===== src/rtl/mem_access_stage.sv =====
// Data-memory access stage: lane steering, load formatting and timeout; MISALIGN_TRAP_EN traps misaligned accesses.
// Latency: dmem_req the cycle after acceptance; done_m and load_data_m the cycle after dmem_ack.
// Backpressure: stall_m holds the pipeline while an access is accepted or outstanding; it drops in RESP/FAULT.
module mem_access_stage #(
   parameter int TIMEOUT_CYCLES = 16
) (
   input  logic        clk,
   input  logic        reset,
   input  logic        valid_m,
   input  logic        mem_read_m,
   input  logic        mem_write_m,
   input  logic [2:0]  funct3_m,
   input  logic [31:0] addr_m,
   input  logic [31:0] wd_m,
   output logic        dmem_req,
   output logic        dmem_we,
   output logic [31:0] dmem_addr,
   output logic [31:0] dmem_wdata,
   output logic [3:0]  dmem_be,
   input  logic        dmem_ack,
   input  logic [31:0] dmem_rdata,
   output logic [31:0] load_data_m,
   output logic        stall_m,
   output logic        done_m,
   output logic        fault_m,
   output logic [1:0]  fault_cause
);
   typedef enum logic [1:0] {IDLE, BUSY, RESP, FAULT} state_t;

   localparam int CW = $clog2(TIMEOUT_CYCLES + 1);
   localparam logic [CW-1:0] TMO_LAST = CW'(TIMEOUT_CYCLES - 1);

   state_t        state;
   logic [CW-1:0] tmo_cnt;
   logic [1:0]    lane_q;
   logic [2:0]    f3_q;

   logic          new_acc, is_half, is_word, trap_hit;
   logic [1:0]    lane_n;
   logic [3:0]    be_n;
   logic [31:0]   wdata_n, ld_fmt;
   logic [7:0]    ld_byte;
   logic [15:0]   ld_half;

   assign new_acc = valid_m & (mem_read_m | mem_write_m);
   assign is_word = funct3_m[1];
   assign is_half = ~funct3_m[1] & funct3_m[0];

`ifdef MISALIGN_TRAP_EN
   logic misaligned;
   assign misaligned = (is_half & addr_m[0]) | (is_word & (addr_m[1:0] != 2'b00));
   assign trap_hit   = misaligned;
`else
   assign trap_hit   = 1'b0;
`endif

   // Misaligned accesses that are not trapped fall back to natural alignment.
   always_comb begin
      lane_n  = addr_m[1:0];
      be_n    = 4'b1111;
      wdata_n = wd_m;
      if (is_word) begin
         lane_n = 2'b00;
      end else if (is_half) begin
         lane_n[0] = 1'b0;
         be_n      = addr_m[1] ? 4'b1100 : 4'b0011;
         wdata_n   = {2{wd_m[15:0]}};
      end else begin
         be_n    = 4'b0001 << addr_m[1:0];
         wdata_n = {4{wd_m[7:0]}};
      end
   end

   assign ld_byte = dmem_rdata[{lane_q, 3'b000} +: 8];
   assign ld_half = lane_q[1] ? dmem_rdata[31:16] : dmem_rdata[15:0];

   always_comb begin
      case (f3_q)
         3'b000:  ld_fmt = {{24{ld_byte[7]}}, ld_byte};
         3'b001:  ld_fmt = {{16{ld_half[15]}}, ld_half};
         3'b100:  ld_fmt = {24'd0, ld_byte};
         3'b101:  ld_fmt = {16'd0, ld_half};
         default: ld_fmt = dmem_rdata;
      endcase
   end

   assign stall_m = ((state == IDLE) & new_acc) | (state == BUSY);

   always_ff @(posedge clk or negedge reset) begin
      if (!reset) begin
         state       <= IDLE;
         tmo_cnt     <= '0;
         lane_q      <= 2'b00;
         f3_q        <= 3'b000;
         dmem_req    <= 1'b0;
         dmem_we     <= 1'b0;
         dmem_addr   <= 32'd0;
         dmem_wdata  <= 32'd0;
         dmem_be     <= 4'b0000;
         load_data_m <= 32'd0;
         done_m      <= 1'b0;
         fault_m     <= 1'b0;
         fault_cause <= 2'b00;
      end else begin
         done_m      <= 1'b0;
         fault_m     <= 1'b0;
         fault_cause <= 2'b00;
         case (state)
            IDLE: begin
               if (new_acc && trap_hit) begin
                  state       <= FAULT;
                  done_m      <= 1'b1;
                  fault_m     <= 1'b1;
                  fault_cause <= mem_write_m ? 2'b10 : 2'b01;
               end else if (new_acc) begin
                  state      <= BUSY;
                  tmo_cnt    <= '0;
                  lane_q     <= lane_n;
                  f3_q       <= funct3_m;
                  dmem_req   <= 1'b1;
                  dmem_we    <= mem_write_m;
                  dmem_addr  <= {addr_m[31:2], 2'b00};
                  dmem_be    <= be_n;
                  dmem_wdata <= wdata_n;
               end
            end
            BUSY: begin
               tmo_cnt <= tmo_cnt + CW'(1);
               // An ack in the expiry cycle still wins over the timeout.
               if (dmem_ack) begin
                  state    <= RESP;
                  dmem_req <= 1'b0;
                  dmem_we  <= 1'b0;
                  done_m   <= 1'b1;
                  if (!dmem_we) load_data_m <= ld_fmt;
               end else if (tmo_cnt == TMO_LAST) begin
                  state       <= FAULT;
                  dmem_req    <= 1'b0;
                  dmem_we     <= 1'b0;
                  done_m      <= 1'b1;
                  fault_m     <= 1'b1;
                  fault_cause <= 2'b11;
               end
            end
            RESP:    state <= IDLE;
            FAULT:   state <= IDLE;
            default: state <= IDLE;
         endcase
      end
   end
endmodule


===== config.mk =====
export PLATFORM = asap7
export DESIGN_NAME = mem_access_stage
export DESIGN_NICKNAME = d
export VERILOG_FILES = /design/src/rtl/mem_access_stage.sv
export SDC_FILE = /design/constraint.sdc
export NUM_CORES = 1
export LEC_CHECK = 0
export BUFFER_PORTS_ARGS = -buffer_cell BUFx2_ASAP7_75t_R
export CORE_AREA = 1 1 15 15.2
export CORNER = TC
export CTS_CLUSTER_DIAMETER = 5
export CTS_CLUSTER_SIZE = 24
export DETAILED_ROUTE_END_ITERATION = 10
export DIE_AREA = 0 0 16 16.2
export MAX_ROUTING_LAYER = M5
export PLACE_DENSITY = 0.83
export SLEW_MARGIN = 20
export SYNTH_ARGS = -nofsm -noshare
export SYNTH_HDL_FRONTEND = slang
export SYNTH_SLANG_ARGS = --single-unit

===== constraint.sdc =====
# times in ps, capacitances in fF
create_clock -name clk -period 317 [get_ports clk]
set_input_delay 31.7 -clock clk [delete_from_list [all_inputs] [get_ports clk]]
set_output_delay 31.7 -clock clk [all_outputs]
set_load 5 [all_outputs]

Word level (Yosys, flattened, before mapping)
Index checks and enable logic that the tools add are counted.
Storage, ports and cells
  flip-flop bits (word level): 116
  input bits: 105
  output and inout bits: 107
  logic and storage cells: 71
Operators by class
  add/sub/neg operators: 1
  equal/unequal tests: 9
  shift operators: 2
  multiplexer cells: 30
  bitwise operators: 7
  reductions and logical operators: 9
Operators by type and width (count)
  case mux 32 bit (4 select lines): 1
  2-to-1 mux 32 bit: 2
  variable part select 32 x 6 -> 8 bit: 1
  2-to-1 mux 16 bit: 1
  2-to-1 mux 1 bit: 12
  2-to-1 mux 2 bit: 6
  2-to-1 mux 4 bit: 3
  case mux 5 bit (2 select lines): 1
  equality test 3 bit, second input constant: 2
  case mux 2 bit (3 select lines): 1
  AND reduction 2 bit: 3
  AND reduction 3 bit: 2
  adder 5 x 1 -> 5 bit, second input constant: 1
  equality test 5 x 4 -> 1 bit, second input constant: 1
  2-to-1 mux 5 bit: 1
  equality test 2 bit, second input constant: 2
  case mux 1 bit (2 select lines): 2
  left shift 1 x 2 -> 4 bit, first input constant: 1
  AND 1 bit: 3
  equality test 3 x 1 -> 1 bit, second input constant: 1
  zero test 3 bit: 1
  != test 3 x 2 -> 1 bit, second input constant: 1
  equality test 2 x 1 -> 1 bit, second input constant: 1
  zero test 2 bit: 1
  5 further kinds: 7

Logic depth before layout (Yosys ltp)
Gate-level depths: netlist of run 1.
  word-level depth: 4
  depth in mapped cells: 7
  mapped depth without buffers: 5

Worst setup path after synthesis of run 1
No wires, ideal clock.
  path type: register -> register
  from: reg lane_q[1]
  to: reg load_data_m[3]
  arrival: 235.2 ps
  required time: 288.5 ps
  path slack: 53.3 ps
  cell stages (with the launch flop): 7
  path buffers: 1
  clock period less this slack: 263.7 ps
  cells stage by stage: DFFASRHQNx1 > INVx1 > BUFx3 > NAND2x1 > OA211x2 > OR3x1 > AOI22x1
On the way
  cells in the longest elaborated chain, start to end: 2
  elaborated cells between the ends (all ways): 3
  classes of those cells: shift (1); mux (2)
Ends and longest elaborated chain
  start, declared: line 35  | logic [1:0] lane_q;
  start signal, assigned: line 118  | lane_q <= lane_n;
  variable part select 32 x 6 -> 8 bit / 2-to-1 mux 16 bit (equally long branches): line 74, 75
  case mux 32 bit (4 select lines) (*): line 78  | case (f3_q)
  end signal, assigned: line 135  | if (!dmem_we) load_data_m <= ld_fmt;
  end, declared: line 22  | output logic [31:0] load_data_m,
Mark *: on every way between the ends. The rest lies on a longest branch, timed or not.
A chain may end at the register's enable or synchronous reset.

Worst setup path after layout of run 1
  from: reg state[0]
  to: out stall_m
On the way
  cells in the longest elaborated chain, start to end: 3
  elaborated cells between the ends (all ways): 4
  classes of those cells: eq/ne (1); bitwise (2); reduce/logical (1)
Ends and longest elaborated chain
  start, declared: line 33  | state_t state;
  start signal, assigned: line 91  | state <= IDLE;
  start signal, assigned: line 111  | state <= FAULT;
  start signal, assigned: line 116  | state <= BUSY;
  zero test 2 bit: line 87  | assign stall_m = ((state == IDLE) & new_acc) | (state == BUSY);
  AND 1 bit: line 87
  bitwise OR 1 bit (*): line 87
  end, declared: line 23  | output logic stall_m,
Marks and branches as above.

==> results.ini, run 1 <==
[run_status]
status = complete, no violations

[detailed_routing]
vias = 7819
wl_mm = 2.332
drt_pass1_iterations = 4
wl_m4_um = 285
wl_per_cell_um = 1.881
wl_m2_um = 782
drt_iter0_markers = 179
final_antenna_net_count = 0
m3WireLength_mm = 1.151
drcViolationCount = 0
viasPerCell = 6.306

[cts]
clk_latency_ps = 84
cts_tree = done
clockRootBuffer = BUFx4
clock_sinks = 114
clk_pin_slew_ps = 16
cts_buffers = 17
cts_max_level = 4
clock_path_buffers = 2

[synth]
synth_cell_type_count = 28
ys_ff_latch = 114
synthCells = 653
ys.flop_type = DFFASRHQNx1
synth_compound_area_share_pct = 22.09
syn-cell-area_um2 = 88.30
async_flop_share_pct = 100.0
synthAdderAreaFrac_pct = 0
synth-seq-area-share_pct = 48.94
syn_area_per_cell_um2 = 0.1352
synth-xor-area-share_pct = 0
yosys.area_share.simple_pct = 17.88
synth_comb_area_leader = compound AO/OA/AOI/OAI gates
ys_warn_count = 1

[sta]
period_share_pct = 96.81
fin_tns_setup_ps = 0
rsz0062_at_grt = false
fin_skew_ps = 5.729
drv_slew = 0
min_period_ps = 306.9
finalHoldViolCount = 0
slew_headroom_pct = 41.82
fmaxAchievable_mhz = 3259
tightest_slew_ps = 186.2
setup_violations = 0

[die]
fp.dieW_um = 16
die_area_um2 = 259.2
rows = 52
io_pins = 212
die_h_um = 16.20
core_area_um2 = 195.6
start_util_pct = 45.14

[pwr]
ir_drop_mv = 4.504
p_leak_nw = 92.01
powerDensity_nw_per_um2 = 17200
post-layout-total-power_mw = 2.181

[setup_path]
r2r_cells = 7
worstPathMaxFanout = 9
critPathMostFrequentCell = INVx1
crit-reg2reg-launch = lane_q[1]
worstPathRequired_ps = 285
crit_chain = INVx1, AND2x4, NOR2x2, INVx1, BUFx2
cp-end-kind = output pin
critPathKind = flop to output pin
start_kind = flop
crit_slowest_cell = DFFASRHQNx1
rr_endpoint = load_data_m[1]
arrival_ps = 275
r2r_setup_slack_ps = 23
worst_path_largest_cell_delay_ps = 66

[final_layout]
drive_gt1_share_pct = 47.18
layout_commonest_cell = BUFx2
antenna_cells = 0
nets = 1228
syn2layout_area_growth_pct = 43.61
fin_area_um2 = 126.8
layout.cells.most_common_list = 359 x BUFx2, 138 x INVx1, 114 x DFFASRHQNx1, 114 x TIEHIx1, 59 x AO21x1

[grt]
grt_pass1_wl_mm = 3.626
grt_pass1_vias = 7370
grt_max_degree = 57
overflow = 0
grt_usage_pct = 14.03

[placed_design]
gp_congestion = 0.6326
io_buffers = 209
dpl.hpwl_mm = 1.607
post_dp_cell_area_um2 = 109.9

[run]
drv_cap = 0

[min_path]
min_path_type = primary input to asynchronous set/reset pin

==> worst max-delay path by stage <==
| stage | cells past startpoint | from | end |
|---|---|---|---|
| floorplan | 6 | lane_q[1] | load_data_m[3] |
| global placement | 5 | lane_q[1] | load_data_m[5] |
| detailed placement | 5 | lane_q[1] | load_data_m[5] |
| CTS | 6 | lane_q[1] | load_data_m[1] |
| global route | 5 | state[0] | stall_m |
| finish | 5 | state[0] | stall_m |
==> Yosys cell counts (all sizes together), types with 14 or more instances <==
master	count	area share, %
AND2	57	5.6
INV	139	6.9
NAND2	33	3.3
OA21	22	2.5
AO21	59	5.8
AOI21	33	4.4
AOI22	14	2.3
BUF	44	4.1
DFFASRHQN	114	49
OA211	31	4.1
AND3	28	2.8
OR3	38	3.8
==> registers in the layout, indices dropped and copies added (netlist names) <==
name / flops
lane_q: 2
tmo_cnt: 5
fault_cause: 1
dmem_addr: 30
dmem_wdata: 32
load_data_m: 32
state: 2
dmem_be: 4
f3_q: 3
dmem_we: 1
done_m: 1
dmem_req: 1
==> kinds of logic (layout without fill, tap and decap cells) <==
logic type / count (synthesis) / after routing
AO/OA/AOI/OAI: 178 / 178
flip-flops: 114 / 114
other: 2 / 116
buffers and inverters: 183 / 552
AND/OR/NAND/NOR: 176 / 176
==> where the power goes <==
part | internal, mW | leakage [nW] | total (mW) | switching (mW)
sequential | 0.617 | 19.8 | 0.701 | 0.0841
combinational | 0.407 | 65.2 | 1.01 | 0.607
clock | 0.249 | 6.94 | 0.466 | 0.218
==> metal layers <==
metal  part of all wire [%]  global-route usage (%)
M7                        0                       -
M6                        0                       -
M5                      4.8                   3.582
M4                       12                   4.154
M3                       49                   21.48
M2                       34                   23.67
==> critical path, delay by kind of cell, from the launching register on <==
kind / cells / cell delay, ps
AND/OR/NAND/NOR: 2 / 53
flip-flops: 1 / 66
buffers and inverters: 3 / 70
==> cell type report <==
cell class	count	area [um^2]
clock buffers	17	3.368
multi-input cells	354	35.36
clock inverters	15	2.158
inverters	139	6.094
well taps	104	3.033
repair buffers	381	28.50
tie cells	116	5.074
flip-flops and latches	114	43.22
fillers	989	68.80
==> through the flow <==
step / hold slack (ps) / util [%] / cells / setup WS, ps
6_report: 1.621 / 64.83 / 1240 / 10.12
5_1_grt: 0.06220 / 64.83 / 1240 / 0.6971
4_1_cts: 0.03987 / 64.04 / 1220 / 6.299
3_5_place_dp: 50.31 / 56.18 / 1054 / 23.44
3_3_place_gp: 50.10 / 56.18 / 1054 / 26.20
2_1_floorplan: 10.54 / - / 767 / 53.31
==> timing repair <==
item,4_1_cts,5_1_grt
endpoints found under the setup margin,1,7
pin swaps,0,1
gates resized for setup,1,0
hold buffers,132,19
setup buffers,2,1
hold endpoints to repair,140,19
Power figures use the tool's default switching activity.
==> run 2, diff against run 1 <==
Settings changed: CORE_AREA 1 1 15 15.2 to 1 1 16 16.2, DIE_AREA 0 0 16 16.2 to 0 0 17 17.2, PLACE_DENSITY 0.83 to 0.76, SKIP_LAST_GASP set to 1, SLEW_MARGIN 20 to not set.
==> results.ini, run 2 (synthesis gave the netlist of run 1 again) <==
[cts]
cts_max_level = 4
cts_buffers = 17
clk_latency_ps = 83
cts_tree = done
clk_pin_slew_ps = 15
clock_sinks = 114
clockRootBuffer = BUFx4
clock_path_buffers = 2

[sta]
min_period_ps = 303.6
fin_ws_ps = 13.44
finalHoldViolCount = 0
period_share_pct = 95.76
tightest_slew_ps = 190.5
fin_tns_setup_ps = 0
fin_skew_ps = 5.417
setup_violations = 0
rsz0062_at_grt = false
holdWs_ps = 3.924
drv_slew = 0
slew_headroom_pct = 40.47
fmaxAchievable_mhz = 3294

[run]
drv_cap = 0

[grt]
grt_usage_pct = 12.13
m3_usage_pct = 18.05
grt_max_degree = 42
use_m2_pct = 20.96
gr-usage-m4_pct = 4.311
grt_pass1_wl_mm = 3.503
grt_pass1_vias = 7123
grt.busiest_layer = M2
overflow = 0

[final_layout]
reg_top3 = dmem_wdata x32, load_data_m x32, dmem_addr x30
layout_commonest_cell = BUFx2
nets = 1227
layout.cells.most_common_list = 357 x BUFx2, 137 x INVx1, 114 x DFFASRHQNx1, 114 x TIEHIx1, 59 x AO21x1
fin_area_um2 = 126.4
syn2layout_area_growth_pct = 43.15
n_fill_cell = 1081
drive_gt1_share_pct = 47.31
antenna_cells = 0

[detailed_routing]
viasPerCell = 6.140
drt_pass1_iterations = 4
wl_per_cell_um = 1.821
drcViolationCount = 0
drt_iter0_markers = 140
final_antenna_net_count = 0
wl_mm = 2.271
vias = 7656

[die]
io_pins = 212
start_util_pct = 39.04
rows = 56
core_area_um2 = 226.2
fp.dieW_um = 17
die_area_um2 = 292.4
die_h_um = 17.20

[pwr]
p_leak_nw = 92.02
ir_drop_mv = 5.532
powerDensity_nw_per_um2 = 17260
post-layout-total-power_mw = 2.182

[setup_path]
start_kind = flop
critPathKind = flop to output pin
arrival_ps = 272
worstPathRequired_ps = 285
cp-end-kind = output pin
worstPathMaxFanout = 6

[placed_design]
io_buffers = 209
dpl.hpwl_mm = 1.639
gp_congestion = 0.6204
place_ws_ps = 49.61
post_dp_cell_area_um2 = 110.4

[min_path]
min_path_type = primary input to flop

[run_status]
status = complete, no violations

==> run 2: where the power goes <==
part / switching, mW / internal (mW)
Combinational: 0.608 / 0.405
Sequential: 0.0814 / 0.617
Clock: 0.192 / 0.278
Total: 0.881 / 1.30
==> run 2: critical path, cell delays in order (launching register included) <==
cell	delay, ps
DFFASRHQNx1	67
AND3x2	37
OA21x2	29
NOR2x2	17
INVx1	13
BUFx3	24
==> run 2: what timing repair did <==
item                       4_1_cts  5_1_grt
hold endpoints to repair       140       15
resized for setup                1        3
setup endpoints to repair        1        1
gates cloned                     0        0
pin swaps                        0        1
hold buffers                   133       15
setup buffers                    1        0
==> run 2: final timing paths <==
check | startpoint | to | slack (ps) | cells past startpoint
max in group asynchronous | reset | dmem_addr[24] | 228 | 4
min in group asynchronous | reset | dmem_wdata[4] | 4 | 4
hold / removal | addr_m[2] | dmem_addr[2] | 4 | 4
setup / recovery | state[0] | stall_m | 13 | 5
hold reg to reg | dmem_wdata[21] | dmem_wdata[21] | 57 | 1
setup reg to reg | lane_q[0] | load_data_m[2] | 30 | 6
==> run 2: layout make-up <==
class	instances	area [um^2]	area share (%)
inverter	139	6.109	4.833
tie	116	5.074	4.014
timing repair buffer	380	28.36	22.44
clock inverter	10	0.9040	0.7152
multi-input combinational	354	35.37	27.98
sequential	114	43.22	34.19
clock buffer	22	4.097	3.241
tap	112	3.266	2.584
==> run 2: per-layer routing <==
| layer | wire length (um) | up-vias | part of all wire [%] |
|---|---|---|---|
| M5 | 92 | 0 | 4.1 |
| M4 | 313 | 106 | 14 |
| M1 | - | 2922 | - |
| M3 | 1072 | 532 | 47 |
| M2 | 793 | 4096 | 35 |
| M6 | 0 | 0 | 0 |
| M7 | 0 | - | 0 |
==> run 2: stage by stage <==
step                      util, %  cells
after floorplan                 -    767
after global placement      48.82   1066
after detailed placement    48.82   1066
after CTS                   55.38   1232
after global routing        55.89   1247
final                       55.89   1247
